### config.mk
export PLATFORM = asap7
export DESIGN_NAME = normalizador_pipe
export DESIGN_NICKNAME = d
export VERILOG_FILES = /design/src/rtl/normalizador_pipe.sv
export SDC_FILE = /design/constraint.sdc
export NUM_CORES = 1
export LEC_CHECK = 0
export BUFFER_PORTS_ARGS = -buffer_cell BUFx2_ASAP7_75t_R
export CAP_MARGIN = 20
export CORE_MARGIN = 1
export CORE_UTILIZATION = 60
export CORNER = WC
export CTS_CLUSTER_DIAMETER = 10
export DETAILED_ROUTE_END_ITERATION = 10
export GPL_ROUTABILITY_DRIVEN = 1
export PLACE_DENSITY = 0.93
export SYNTH_ARGS = -nofsm -noshare
export SYNTH_HDL_FRONTEND = slang
export SYNTH_SLANG_ARGS = --single-unit
export TNS_END_PERCENT = 10
### constraint.sdc
# times in ps, capacitances in fF
create_clock -name clk -period 1530 [get_ports clk]
set_input_delay 76.5 -clock clk [delete_from_list [all_inputs] [get_ports clk]]
set_output_delay 76.5 -clock clk [all_outputs]
set_load 2 [all_outputs]
### src/rtl/normalizador_pipe.sv
// normalizador_pipe: three-stage FP normaliser / rounder / packer.
// S1 selects the add or multiply path and counts leading zeros. S2 shifts and extracts G/R/S.
// S3 rounds, detects overflow/underflow and packs the result.
// A single advance enable stalls every stage when the output is blocked.
module normalizador_pipe #(
  parameter int EXP_W  = 8,
  parameter int MAN_W  = 23,
  parameter int PROD_W = 2*(MAN_W+1),
  parameter int SUM_W  = MAN_W+4
) (
  input  logic                   clk,
  input  logic                   rst,
  input  logic                   in_valid,
  output logic                   in_ready,
  input  logic                   OP_input,
  input  logic                   Signo_mul,
  input  logic                   Signo_sum,
  input  logic [EXP_W-1:0]       Exp_comun,
  input  logic [EXP_W:0]         Exp_resul,
  input  logic [PROD_W-1:0]      Producto,
  input  logic [SUM_W-1:0]       Suma_resul,
  input  logic [1:0]             rnd_mode,
  output logic                   out_valid,
  input  logic                   out_ready,
  output logic [EXP_W+MAN_W:0]   Resultado,
  output logic                   flag_ovf,
  output logic                   flag_unf,
  output logic                   flag_inx,
  output logic                   flag_zero
);

  localparam int DW   = PROD_W;
  localparam int LZ_W = $clog2(DW);
  localparam int EW   = EXP_W + 2;
  localparam int XW   = EXP_W + 3;
  localparam logic signed [XW-1:0] X_SAT = XW'((1 << (EW-1)) - 1);
  localparam logic signed [XW-1:0] X_OVF = XW'((1 << EXP_W) - 1);
  localparam logic signed [XW-1:0] X_ONE = XW'(1);
  localparam logic [EXP_W-1:0]     E_MAXFIN = EXP_W'((1 << EXP_W) - 2);

  typedef enum logic [1:0] {RM_RNE = 2'd0, RM_RTZ = 2'd1, RM_RUP = 2'd2, RM_RDN = 2'd3} rnd_e;

  logic w_en;

  // Stage 1 registers
  logic                 r1_valid;
  logic [DW-1:0]        r1_data;
  logic [LZ_W-1:0]      r1_lz;
  logic signed [EW-1:0] r1_exp;
  logic                 r1_sign;
  rnd_e                 r1_rnd;

  // Stage 2 registers
  logic                 r2_valid;
  logic [MAN_W-1:0]     r2_frac;
  logic                 r2_g, r2_r, r2_s;
  logic signed [EW-1:0] r2_exp;
  logic                 r2_sign;
  logic                 r2_zero;
  rnd_e                 r2_rnd;

  // Stage 3 (output) registers
  logic                 r3_valid;
  logic [EXP_W+MAN_W:0] r_res;
  logic                 r_ovf, r_unf, r_inx, r_zero;

  // Stage 1 combinational signals
  logic [DW-1:0]        w_data;
  logic signed [XW-1:0] w_base;
  logic [LZ_W-1:0]      w_lz;
  logic signed [XW-1:0] w_exp1;
  logic signed [XW-1:0] w_exp1_sat;

  // Stage 2 combinational signals
  logic [DW-1:0]        w_v;

  // Stage 3 combinational signals
  logic                 w_inc;
  logic                 w_grs;
  logic [MAN_W:0]       w_fsum;
  logic signed [XW-1:0] w_exp_r;
  logic                 w_ovf_c, w_unf_c, w_to_inf;
  logic [EXP_W+MAN_W:0] w_res;
  logic                 w_ovf, w_unf, w_inx, w_zero;

  assign w_en      = ~r3_valid | out_ready;
  assign in_ready  = w_en;
  assign out_valid = r3_valid;
  assign Resultado = r_res;
  assign flag_ovf  = r_ovf;
  assign flag_unf  = r_unf;
  assign flag_inx  = r_inx;
  assign flag_zero = r_zero;

  // S1: left-align the selected mantissa so that both paths share one carry/hidden position,
  //     then compute the exact leading-zero count and the adjusted exponent.
  always_comb begin
    w_data = OP_input ? Producto : (DW'(Suma_resul) << (DW - SUM_W));
    w_base = OP_input ? {{(XW-EXP_W-1){1'b0}}, Exp_resul} : {{(XW-EXP_W){1'b0}}, Exp_comun};
    w_lz   = '0;
    for (int unsigned i = 0; i < DW-1; i++) begin
      if (w_data[i]) w_lz = LZ_W'(DW - 2 - i);
    end
    if (w_data[DW-1]) w_exp1 = w_base + X_ONE;
    else              w_exp1 = w_base - {{(XW-LZ_W){1'b0}}, w_lz};
    w_exp1_sat = (w_exp1 > X_SAT) ? X_SAT : w_exp1;
  end

  // S1 register: capture path data, shift count, exponent, sign and rounding mode
  always_ff @(posedge clk) begin
    if (rst) begin
      r1_valid <= 1'b0;
    end else if (w_en) begin
      r1_valid <= in_valid;
      r1_data  <= w_data;
      r1_lz    <= w_lz;
      r1_exp   <= w_exp1_sat[EW-1:0];
      r1_sign  <= OP_input ? Signo_mul : Signo_sum;
      r1_rnd   <= rnd_e'(rnd_mode);
    end
  end

  // S2: place the hidden bit at the top of w_v; a right-normalise keeps the data unshifted
  always_comb begin
    if (r1_data[DW-1]) w_v = r1_data;
    else               w_v = {r1_data[DW-2:0], 1'b0} << r1_lz;
  end

  // S2 register: fraction plus guard/round/sticky.
  // After normalisation the hidden bit is clear only for an all-zero input, so it doubles as the zero flag.
  always_ff @(posedge clk) begin
    if (rst) begin
      r2_valid <= 1'b0;
    end else if (w_en) begin
      r2_valid <= r1_valid;
      r2_frac  <= w_v[DW-2 -: MAN_W];
      r2_g     <= w_v[DW-MAN_W-2];
      r2_r     <= w_v[DW-MAN_W-3];
      r2_s     <= |w_v[DW-MAN_W-4:0];
      r2_exp   <= r1_exp;
      r2_sign  <= r1_sign;
      r2_zero  <= ~w_v[DW-1];
      r2_rnd   <= r1_rnd;
    end
  end

  // S3: rounding decision, renormalisation on carry, exception detection and packing.
  // The hidden bit is implicitly 1 here, so a carry out of the fraction means mantissa 2.0 -> 1.0, exp+1.
  always_comb begin
    w_grs = r2_g | r2_r | r2_s;
    case (r2_rnd)
      RM_RNE:  w_inc = r2_g & (r2_r | r2_s | r2_frac[0]);
      RM_RTZ:  w_inc = 1'b0;
      RM_RUP:  w_inc = w_grs & ~r2_sign;
      default: w_inc = w_grs & r2_sign;
    endcase
    w_fsum   = {1'b0, r2_frac} + {{MAN_W{1'b0}}, w_inc};
    w_exp_r  = {{(XW-EW){r2_exp[EW-1]}}, r2_exp} + {{(XW-1){1'b0}}, w_fsum[MAN_W]};
    w_ovf_c  = (w_exp_r >= X_OVF);
    w_unf_c  = (w_exp_r <= 0);
    w_to_inf = (r2_rnd == RM_RNE) | ((r2_rnd == RM_RUP) & ~r2_sign) | ((r2_rnd == RM_RDN) & r2_sign);
    w_res  = '0;
    w_ovf  = 1'b0;
    w_unf  = 1'b0;
    w_inx  = 1'b0;
    w_zero = 1'b0;
    if (r2_zero) begin
      w_res  = {r2_sign, {(EXP_W+MAN_W){1'b0}}};
      w_zero = 1'b1;
    end else if (w_ovf_c) begin
      w_res = w_to_inf ? {r2_sign, {EXP_W{1'b1}}, {MAN_W{1'b0}}}
                       : {r2_sign, E_MAXFIN, {MAN_W{1'b1}}};
      w_ovf = 1'b1;
      w_inx = 1'b1;
    end else if (w_unf_c) begin
      w_res = {r2_sign, {(EXP_W+MAN_W){1'b0}}};
      w_unf = 1'b1;
      w_inx = 1'b1;
    end else begin
      w_res = {r2_sign, w_exp_r[EXP_W-1:0], w_fsum[MAN_W-1:0]};
      w_inx = w_grs;
    end
  end

  // S3 register: output result and flags, held while downstream stalls
  always_ff @(posedge clk) begin
    if (rst) begin
      r3_valid <= 1'b0;
      r_res    <= '0;
      r_ovf    <= 1'b0;
      r_unf    <= 1'b0;
      r_inx    <= 1'b0;
      r_zero   <= 1'b0;
    end else if (w_en) begin
      r3_valid <= r2_valid;
      r_res    <= w_res;
      r_ovf    <= w_ovf;
      r_unf    <= w_unf;
      r_inx    <= w_inx;
      r_zero   <= w_zero;
    end
  end

endmodule

# [Word level (Yosys, flattened, before mapping)]
# Cells that the tools add are included.
[totals] word_cells=117 ff_bits=146
[classes] n_lt_le_gt_ge=3 add_sub_neg=4 n_shift=1 n_eq_ne=3 n_reduce_logical=3 muxes=66 n_bitwise=16
[ops] operator="$mux 6" count=47
[ops] operator="$mux 48" count=2
[ops] operator="$mux 31" count=3
[ops] operator="$shl 48x6->48" count=1
[ops] operator="$add 23x1->24" count=1
[ops] operator="$mux 24" count=1
[ops] operator="$reduce_or 22->1" count=1
[ops] operator="$add 10x2->11" count=1
[ops] operator="$ge 11x9->1 const B" count=1
[ops] operator="$gt 11x10->1 const B" count=1
[ops] operator="$le 11x1->1 const B" count=1
[ops] operator="$mux 11" count=1
[ops] operator="$add 9x1->10 const B" count=1
[ops] operator="$mux 1" count=10
[ops] operator="$sub 9x6->10" count=1
[ops] operator="$mux 9" count=1
[ops] operator="$or 1x1->1" count=7
[ops] operator="$and 1x1->1" count=5
[ops] operator="$eq 2x2->1 const B" count=2
[ops] operator="$not 1->1" count=4
[ops] operator="$pmux 1 s3" count=1
[ops] operator="$eq 2x1->1 const B" count=1
[ops] operator="$logic_not 2->1" count=1
[ops] operator="$reduce_and 2->1" count=1

# [Longest topological paths before layout]
# Gate-level depths: netlist (run 1).
[logic_depth] depth_word=51 ltp_mapped=18 ltp_nobuf=16

# [Least setup slack after synthesis (run 1)]
# Ideal clock, no wire load.
[synth_path] path_kind="register to register" start="register r2_sign" end="register r_res[16] (netlist: Resultado[16])" setup_slack_ps=582.7 required_ps=1502.7 path_buffers=3 arrival_time_ps=920.0 stages_incl_launch_ff=17 period_less_slack_ps=947.3 path_cell_list="DFFHQNx1 -> XOR2x2 -> OR3x1 -> AO211x2 -> OR5x1 -> OR5x1 -> OR5x1 -> BUFx3 -> OR3x1 -> AO32x1 -> OAI21x1 -> AO21x2 -> NAND2x2 -> BUFx3 -> OAI21x1 -> OA211x2 -> BUFx3"
[synth_via] elab_chain_cells=9 elab_cells_between_ends=16 classes_between="2 x add/sub; 2 x order compare; 5 x mux; 7 x bitwise"
[synth_rtl] element="start: declaration" line_no="58" text="logic r2_sign;"
[synth_rtl] element="start signal: assignment" line_no="141" text="r2_sign <= r1_sign;"
[synth_rtl] element="$not 1->1" line_no="154, 161"
[synth_rtl] element="$and 1x1->1" line_no="154" text="RM_RUP: w_inc = w_grs & ~r2_sign;"
[synth_rtl] element="$pmux 1 s3" line_no="151" text="case (r2_rnd)"
[synth_rtl] element="$add 23x1->24" line_no="157" text="w_fsum = {1'b0, r2_frac} + {{MAN_W{1'b0}}, w_inc};"
[synth_rtl] element="$add 10x2->11" line_no="158" text="w_exp_r = {{(XW-EW){r2_exp[EW-1]}}, r2_exp} + {{(XW-1){1'b0}}, w_fsum[MAN_W]};"
[synth_rtl] element="$le 11x1->1" line_no="160" text="w_unf_c = (w_exp_r <= 0);"
[synth_rtl] element="$mux 31" line_no="175" text="end else if (w_unf_c) begin"
[synth_rtl] element="$mux 31 (*)" line_no="170" text="end else if (w_ovf_c) begin"
[synth_rtl] element="$mux 31 (*)" line_no="167" text="if (r2_zero) begin"
[synth_rtl] element="end signal: assignment" line_no="196" text="r_res <= w_res;"
[synth_rtl] element="end: declaration" line_no="64" text="logic [EXP_W+MAN_W:0] r_res;"
# Mark *: on every way between the ends. The rest lies on a longest branch, timed or not.
# A chain may end at the register's enable or synchronous reset.

# [Final worst setup path (run 1)]
[layout_path] start="register r2_sign" end="register r_res[7] (netlist: Resultado[7])"
# Same word-level chain as after synthesis.

==> flow_metrics.tcl, run 1 <==
set metrics [dict create \
    p_comb_share_pct 40.5 \
    status "complete, no violations" \
    cts_root_buf "BUFx4" \
    crit_fanout 34 \
    p_per_area_nw_per_um2 2068 \
    final_common_cell "AO21x1" \
    die_h_um 18.93 \
    min_from "Producto[19]" \
    dieWidth_um 18.93 \
    min_to "r1_data[19]$_DFFE_PP_" \
    min_period_over_period_pct 71.67 \
    routed_wl_um 3548 \
    drv_cap 0 \
    cts_hold_buffers 2 \
    cts_buffers 17 \
    crit_path_end_kind "flip-flop" \
    yosysWarnings 1 \
    required_ps 1624 \
    num_rows 62 \
    fillers 1328 \
    p_seq_share_pct 33.7 \
    ys_ff_latch 146 \
    clk_latency_ps 126 \
    grt_pass1_vias 12080 \
    slew-limit-headroom_pct 23.48 \
    drc 0 \
    clock_power_share_pct 25.8 \
    synth.avg_cell_area_um2 0.1108 \
    port_buffers 138 \
    final_cell_mix "AO21x1 (225), BUFx2 (153), INVx1 (142), DFFHQNx1 (141), OA21x2 (132)" \
    finalSetupViolCount 0 \
    p_int_mw 0.2507 \
    hp-class "in -> reg" \
    seq_area_frac_synth_pct 24.75 \
    finalClockSkew_ps 9.185 \
    slew_violations 0 \
    cts_resized 0 \
    via_count 13570 \
    synth_top_flop_cell "DFFHQNx1" \
    reg2reg_depth 14 \
    dr_wl_m4_um 412 \
    hold_violations 0 \
    n_antenna_cell 0 \
    overflow 0 \
    syn_to_final_growth_pct 7.425 \
    dpl.cell_count 1699 \
    io_pins 139 \
    synth_area_um2 172.0 \
    cts.htree.levels 4 \
    crit_type "reg -> reg" \
    design.core.area_um2 282.9 \
    clockBufferDepth 2 \
    worstReg2RegStart "r2_sign$_DFFE_PP_" \
    fin_crit_ps 1096 \
    ant_nets 0 \
    wire_per_inst_um 2.047 \
    dr.pass1.iters 4 \
    r2r_slack_ps 434 \
    synthCells 1552 \
    p_switching_mw 0.1294 \
    grt_pass1_wl_um 5791 \
    tns_ps 0 \
    multiInputGateArea_um2 113.4 \
    layoutNonFillerInstCount 1733 \
    wl_m2_um 1337 \
    cts_sinks 146 \
    gp_congestion 0.5876 \
    hpwl_um 2732 \
    startpoint_type "flip-flop" \
    fin_nets 1698 \
    leakagePower_nw 2107 \
    path_clk_slew_ps 26 \
    syn-num-nets 1654 \
    grt_max_degree 62 \
    cts_tree "done" \
    drive_gt1_share_pct 37.91 \
    final_util_pct 65.31 \
    rr_endpoint "Resultado[7]$_SDFFE_PP0P_" \
    design_power_total_mw 0.3822 \
    vdd_ir_drop_max_uv 1063 \
    seqCellArea_um2 42.66 \
    async_flop_share_pct 0 \
    cp.arrival_ps 1190 \
    start_util_pct 60.80 \
    fmax_mhz 912.0 \
    wl_m3_um 1743 \
    vias_per_cell 7.830 \
    swShare_pct 33.86 \
    rsz0062_at_grt "false" \
    hold_path_depth 3 \
    track_usage_pct 11.89 \
    die-area_um2 358.4 \
    ys_types 37 \
    cts_setup_buffers 0 \
    worstMarginPinSlew_ps 244.9 \
    drt_iter0_markers 318 \
]
[kinds of logic after synthesis]
logic type                 share of synthesized area [%]
AOI/OAI and AO/OA                                  35.89
and+or+nand+nor                                    26.69
buffers and inverters                              9.357
DFF                                                24.75
xor gates and xnor gates                           2.890
adders and majority gates                         0.4238
[through the flow]
stage | instance area (um2) | worst slack, ps | hold slack [ps]
final | 184.8 | 433.5 | 5.825
after global routing | 184.8 | 410.7 | 0.3390
after CTS | 184.8 | 442.1 | 3.350
after detailed placement | 177.5 | 454.4 | 76.91
after global placement | 177.5 | 477.4 | 76.06
after floorplan | 172.0 | 582.7 | 73.73
[how the worst max path moves through the flow]
stage	startpoint	end	cells after the start
floorplan	r2_sign$_DFFE_PP_	Resultado[16]$_SDFFE_PP0P_	16
global placement	r2_sign$_DFFE_PP_	Resultado[12]$_SDFFE_PP0P_	14
detailed placement	r2_sign$_DFFE_PP_	Resultado[7]$_SDFFE_PP0P_	14
CTS	r2_sign$_DFFE_PP_	Resultado[7]$_SDFFE_PP0P_	14
global route	r2_sign$_DFFE_PP_	Resultado[19]$_SDFFE_PP0P_	14
finish	r2_sign$_DFFE_PP_	Resultado[7]$_SDFFE_PP0P_	14
[routing by layer]
layer | up-vias | part of all wire (%) | track usage (%)
M3 | 934 | 49 | 23.76
M4 | 51 | 12 | 2.791
M5 | 0 | 1.5 | 1.999
M2 | 7146 | 38 | 29.09
M1 | 5439 | - | -
M7 | - | 0 | 0
M6 | 0 | 0 | 0
[power by group through the flow]
stage / clock network, mW / registers (mW) / logic [mW]
after CTS: 0.0989 / 0.128 / 0.154
after detailed placement: 0 / 0.131 / 0.153
final: 0.0987 / 0.129 / 0.155
after floorplan: 0 / 0.126 / 0.138
after global placement: 0 / 0.131 / 0.151
after global routing: 0.102 / 0.130 / 0.161
[cell usage after synthesis, types with 3 or more instances]
library cell,number,area share [%]
XOR2x2,17,1.6
AOI21x1,63,4.3
INVx1,148,3.8
AND2x2,111,5.6
OR2x2,53,2.7
OA211x2,73,4.9
NAND2x1,109,5.5
AO21x1,225,11
OA31x2,3,0.38
AOI221x1,7,0.83
AO22x1,5,0.38
NAND3x1,3,0.28
OA21x2,132,7.8
AND4x1,12,0.71
NOR2x1,53,2.7
MAJx2,4,0.31
BUFx2,126,5.3
NOR3x1,5,0.47
AND3x1,65,3.3
AO32x1,6,0.41
OAI21x1,44,3.0
DFFHQNx1,146,25
AND5x1,4,0.27
OR5x1,11,0.75
OR4x1,21,1.2
OAI22x1,7,0.59
AOI211x1,8,0.81
XNOR2x2,14,1.3
OR3x1,59,3.0
BUFx3,5,0.25
AOI22x1,7,0.59
[critical path, cell delays in order, from the launching register on]
cell and delay, ps:
DFFHQNx1 109, XOR2x2 58, OR3x1 56, AO211x2 48, OR5x1 99, OR5x1 107, OR5x1 122, OR3x1 75
AO32x1 52, OAI21x1 18, BUFx2 114, AO21x2 69, NAND2x2 54, AO21x1 53, AOI21x1 20
[state kept, by name, summed over array words and instances, names as in the netlist, 2 cells and up]
signal / flops
r1_data: 48
Resultado: 32
r2_frac: 23
r1_exp: 10
r2_exp: 10
r1_lz: 6
r1_rnd: 2
r2_rnd: 2
[final cells by class]
cell class                 instances  share of cell area [%]
multi-input combinational       1127                   61.34
sequential                       146                   23.08
timing repair buffer             156                   6.193
inverter                         148                   3.558
clock buffer                      22                   2.706
tap                              124                   1.957
clock inverter                    10                   1.160
(Power assumes the default switching activity.)
==> run 2, diff against run 1 <==
Settings changed: ABC_AREA set to 1, CORE_UTILIZATION 60 to 55, PLACE_DENSITY 0.93 to 0.9.
Clock period 1530 ps to 930 ps, I/O delays scaled along.
==> flow_metrics.tcl, run 2 <==
set metrics [dict create \
    synth_most_common_cell "AO21x1" \
    r2r_slack_ps -78 \
    failed_checks "negative setup slack" \
    hpwl_um 2845 \
    synthCells 1578 \
    seq_area_frac_synth_pct 24.59 \
    dpl.cell_count 1852 \
    routed_wl_um 3566 \
    reg2reg_depth 30 \
    ant_nets 0 \
    synth_area_um2 173.1 \
    timing.final.ws_setup_ps -78.26 \
    dr.pass1.iters 4 \
    drv_cap 0 \
    synth.avg_cell_area_um2 0.1097 \
    worstReg2RegStart "r2_sign$_DFFE_PP_" \
    drive_gt1_share_pct 36.81 \
    crit_fanout 21 \
    async_flop_share_pct 0 \
    syn-num-nets 1680 \
    grt_pass1_vias 12610 \
    largest_reg_flops 48 \
    required_ps 1027 \
    layoutNonFillerInstCount 1915 \
    crit_type "reg -> reg" \
    rr_endpoint "Resultado[9]$_SDFFE_PP0P_" \
    gp_congestion 0.5778 \
    final_common_cell "AO21x1" \
    rsz0062_at_grt "true" \
    cts_sinks 146 \
    final_cell_mix "AO21x1 (260), BUFx2 (254), INVx1 (177), AND2x2 (173), NOR2x1 (160)" \
    fmax_mhz 991.8 \
    synth_top_area_share_pct 24.59 \
    via_count 13600 \
    leakagePower_nw 2291 \
    cp.arrival_ps 1105 \
    grt_max_degree 80 \
    regMostFlops "r1_data" \
    cpPeakStageDelay_ps 87 \
    path_clk_slew_ps 26 \
    setup.worst_path.end "Resultado[9]$_SDFFE_PP0P_" \
    yosysWarnings 1 \
    track_usage_pct 11.22 \
    worstMarginPinSlew_ps 261.1 \
    wire_per_inst_um 1.862 \
    ys_types 39 \
    synth_top_flop_cell "DFFHQNx1" \
    finalSetupViolCount 34 \
    fillers 1502 \
    die_h_um 19.74 \
    synthTopCellsByArea "DFFHQNx1 (25%), AO21x1 (13%), AND2x2 (8.7%)" \
    min_period_over_period_pct 108.4 \
    crit_path_end_kind "flip-flop" \
    port_buffers 138 \
    dieWidth_um 19.74 \
    fin_nets 1874 \
    io_pins 139 \
    num_rows 65 \
    overflow 0 \
    tns_ps -2445 \
    postLayoutCellArea_um2 197.3 \
    clockBufferDepth 2 \
    cts_tree "done" \
    final_util_pct 63.47 \
    yosys-top-cells-count "AO21x1 (260), INVx1 (183), AND2x2 (173)" \
    vias_per_cell 7.103 \
    cts_root_buf "BUFx4" \
    cts_buffers 17 \
    clk_latency_ps 128 \
    cp_slowest_cell "DFFHQNx1" \
    design.core.area_um2 310.8 \
    synth_area_leader_cell "DFFHQNx1" \
    p_per_area_nw_per_um2 3288 \
    hold_violations 0 \
    die-area_um2 389.7 \
    drt_iter0_markers 312 \
    grt_pass1_wl_um 5839 \
    startpoint_type "flip-flop" \
    slew-limit-headroom_pct 18.39 \
    syn_to_final_growth_pct 13.95 \
    start_util_pct 55.70 \
    fin_crit_ps 1008 \
    n_antenna_cell 0 \
    hp-class "in -> reg" \
    vdd_ir_drop_max_uv 1392 \
    cts.htree.levels 4 \
    finalClockSkew_ps 10.32 \
    status "finished with violations" \
    drc 0 \
    place_area_um2 188.0 \
    ys_ff_latch 146 \
    slew_violations 0 \
    startpoint "r2_sign$_DFFE_PP_" \
]
-- run 2: cell types whose count changed in the layout (fill, tap and decap cells not counted), moves of 35 or more --
cell,delta
INVx1,+35
OR2x2,-50
AND3x1,-44
AO21x1,+35
OA21x2,-40
NOR2x1,+107
OA211x2,-68
BUFx2,+101
AND2x2,+62
-- run 2: layout make-up --
cell class,count,area [um2],area share (%)
Multi-Input combinational cell,1146,114.6,58.09
Sequential cell,146,42.65,21.62
Timing Repair Buffer,277,21.17,10.73
Inverter,184,8.179,4.146
Clock buffer,19,4.243,2.150
Tap cell,130,3.791,1.921
Clock inverter,13,2.654,1.345
-- run 2: worst max-delay path: cells and delay by family (launching register included) --
kind / cells / cell delay, ps
buffers and inverters: 3 / 103
flip-flops: 1 / 87
AO/OA/AOI/OAI: 6 / 173
XOR/XNOR: 1 / 41
AND/OR/NAND/NOR: 20 / 564
-- run 2: per-layer routing --
layer  wire length (um)  up-vias  GRT usage (%)
M1                    -     5580              -
M4                  385       80          2.892
M5                   76        0          2.337
M3                 1799      803          23.37
M2                 1303     7139          25.60
M6                    0        0              0
M7                    0        -              0
-- run 2: through the flow --
stage	power (mW)	hold WS [ps]	setup WS, ps
6_report	0.6487	2.977	-78.26
4_1_cts	0.6475	2.883	-80.28
2_1_floorplan	0.4480	59.23	-109.5
5_1_grt	0.6679	1.854	-118.8
3_3_place_gp	0.4897	80.15	-49.51
3_5_place_dp	0.4949	81.24	-70.18
-- run 2: cell families after synthesis --
group / count (synthesis) / share of synthesized area (%)
AO/OA/AOI/OAI: 574 / 34.27
AND/OR/NAND/NOR: 542 / 29.11
buffers and inverters: 286 / 9.213
flip-flops: 146 / 24.59
XOR/XNOR: 29 / 2.695
adder cells (fa/ha/maj): 1 / 0.1179
-- run 2: report_power, final --
group | switching (mW) | internal, mW | total [mW]
Clock | 0.0687 | 0.0847 | 0.154
Combinational | 0.145 | 0.142 | 0.289
Sequential | 0.0219 | 0.184 | 0.206
-- run 2: timing repair --
action / CTS / global route
gates resized for setup: 4 / 1
setup endpoints to repair: 34 / 34
pin swaps: 3 / 1
setup buffers: 3 / 1
hold buffers: 27 / 0
endpoints found under the hold margin: 30 / 0
-- run 2: worst min-delay path by stage --
stage | from | endpoint | cells past startpoint
after floorplan | rnd_mode[0] | r1_rnd[0]$_DFFE_PP_ | 1
after global placement | r1_exp[9]$_SDFFCE_PN0P_ | r1_exp[9]$_SDFFCE_PN0P_ | 1
after detailed placement | r1_exp[9]$_SDFFCE_PN0P_ | r1_exp[9]$_SDFFCE_PN0P_ | 1
after CTS | rnd_mode[1] | r1_rnd[1]$_DFFE_PP_ | 4
after global routing | rnd_mode[1] | r1_rnd[1]$_DFFE_PP_ | 4
final | rnd_mode[0] | r1_rnd[0]$_DFFE_PP_ | 4
==> run 3, diff against run 2 <==
Settings changed: CORE_UTILIZATION 55 to 60, PLACE_DENSITY 0.9 to 0.93.
Clock period 930 ps to 1010 ps, I/O delays scaled along.
==> flow_metrics.tcl, run 3 (synthesis gave the netlist of run 2 again) <==
set metrics [dict create \
    status "finished with violations" \
    failed_checks "negative setup slack" \
    cts_root_buf "BUFx4" \
    grt_pass1_wl_um 6202 \
    timing.hold.ws_ps 2.329 \
    fmax_mhz 948.6 \
    hpwl_um 2786 \
    die-area_um2 360.5 \
    crit_type "reg -> reg" \
    p_switching_mw 0.2226 \
    grt_pass1_vias 12790 \
    crit_path_end_kind "flip-flop" \
    track_usage_pct 12.89 \
    p_seq_share_pct 31.8 \
    fillers 1224 \
    p_per_area_nw_per_um2 3064 \
    swShare_pct 36.99 \
    routed_wl_um 3972 \
    timing.final.ws_setup_ps -44.14 \
    leakagePower_nw 2295 \
    finalClockSkew_ps 9.782 \
    cts_buffers 17 \
    dr.pass1.iters 4 \
    final_common_cell "AO21x1" \
    path_clk_slew_ps 26 \
    p_comb_share_pct 44.7 \
    start_util_pct 61.00 \
    port_buffers 138 \
    tns_ps -1314 \
    die_h_um 18.99 \
    design.core.area_um2 283.8 \
    vdd_ir_drop_max_uv 1414 \
    startpoint_type "flip-flop" \
    finalSetupViolCount 33 \
    p_int_mw 0.3768 \
    crit_path_frequent_cell "NOR2x2" \
    syn_to_final_growth_pct 13.41 \
    rsz0062_at_grt "true" \
    slew_violations 0 \
    dieWidth_um 18.99 \
    gp_congestion 0.5827 \
    cp_slowest_cell "DFFHQNx1" \
    crit_fanout 7 \
    n_antenna_cell 0 \
    slew-limit-headroom_pct 17.27 \
    via_count 14060 \
    overflow 0 \
    fin_crit_ps 1054 \
    ant_nets 0 \
    hp-class "in -> reg" \
    clock_power_share_pct 23.5 \
    num_rows 62 \
    regMostFlops "r1_data" \
    cts_tree "done" \
    cts.htree.levels 4 \
    drv_cap 0 \
    worstMarginPinSlew_ps 264.7 \
    final_cell_mix "AO21x1 (260), BUFx2 (234), INVx1 (176), AND2x2 (173), NOR2x1 (159)" \
    drt_iter0_markers 331 \
    drive_gt1_share_pct 36.35 \
    final_util_pct 69.18 \
    clockBufferDepth 2 \
    cp.arrival_ps 1149 \
    cts_sinks 146 \
    place_area_um2 181.8 \
    clk_latency_ps 128 \
    drc 0 \
    largest_reg_flops 48 \
    fin_nets 1855 \
    cpPeakStageDelay_ps 87 \
    hold_violations 0 \
    wire_per_inst_um 2.102 \
    design_power_total_mw 0.6016 \
    min_period_over_period_pct 104.4 \
    grt_max_degree 94 \
    vias_per_cell 7.441 \
    required_ps 1105 \
    postLayoutCellArea_um2 196.3 \
    io_pins 139 \
]
run 3: cell count changes in the layout (fill, tap and decap cells not counted), sizes merged:
| cell | before | now |
|---|---|---|
| BUF | 296 | 278 |
| INV | 191 | 190 |
run 3: area by class of cell:
cell class	count	area, um2	area share, %
clock buffer	20	4.214	2.146
clock inverter	12	2.610	1.329
inverter	184	8.194	4.173
multi-input combinational	1146	114.9	58.51
sequential	146	42.65	21.72
tap	124	3.616	1.842
timing repair buffer	258	20.18	10.28
run 3: per-layer routing:
metal / GRT usage [%] / wire, um
M7: 0.09328 / 8
M6: 0.1726 / 6
M5: 2.198 / 97
M4: 3.591 / 455
M3: 27.62 / 2024
M2: 28.76 / 1380
run 3: worst max-delay path, delay by kind of cell (launching register included):
| kind | cells | cell delay, ps |
|---|---|---|
| AOI/OAI and AO/OA | 7 | 200 |
| DFF | 1 | 87 |
| buffers and inverters | 3 | 109 |
| and+or+nand+nor | 20 | 617 |
run 3: repair_timing:
action / CTS / global route
cloned: 2 / 0
pin swaps: 22 / 20
endpoints found under the setup margin: 32 / 33
setup buffers: 28 / 10
hold buffers: 47 / 2
resized for setup: 20 / 2
endpoints found under the hold margin: 40 / 2
run 3: power by group through the flow:
stage / Combinational (mW) / Sequential (mW) / Clock [mW]
final: 0.269 / 0.191 / 0.141
after global routing: 0.280 / 0.192 / 0.145
after CTS: 0.264 / 0.190 / 0.141
after detailed placement: 0.253 / 0.194 / 0
after global placement: 0.249 / 0.193 / 0
after floorplan: 0.223 / 0.190 / 0
run 3: worst paths after layout:
path                                start                        end  slack, ps  cells after the start
setup / recovery        r2_sign$_DFFE_PP_  Resultado[3]$_SDFFE_PP0P_        -44                     30
hold / removal             Suma_resul[19]      r1_data[40]$_DFFE_PP_          2                      4
setup reg to reg        r2_sign$_DFFE_PP_  Resultado[3]$_SDFFE_PP0P_        -44                     30
hold reg to reg   r1_exp[6]$_SDFFCE_PN1P_    r1_exp[6]$_SDFFCE_PN1P_         81                      1
run 3: through the flow:
stage / instances / setup WS (ps)
final: 1890 / -44.14
after global routing: 1890 / -72.59
after CTS: 1878 / -8.269
after detailed placement: 1769 / -44.68
after global placement: 1769 / -15.43
after floorplan: 1578 / -29.45
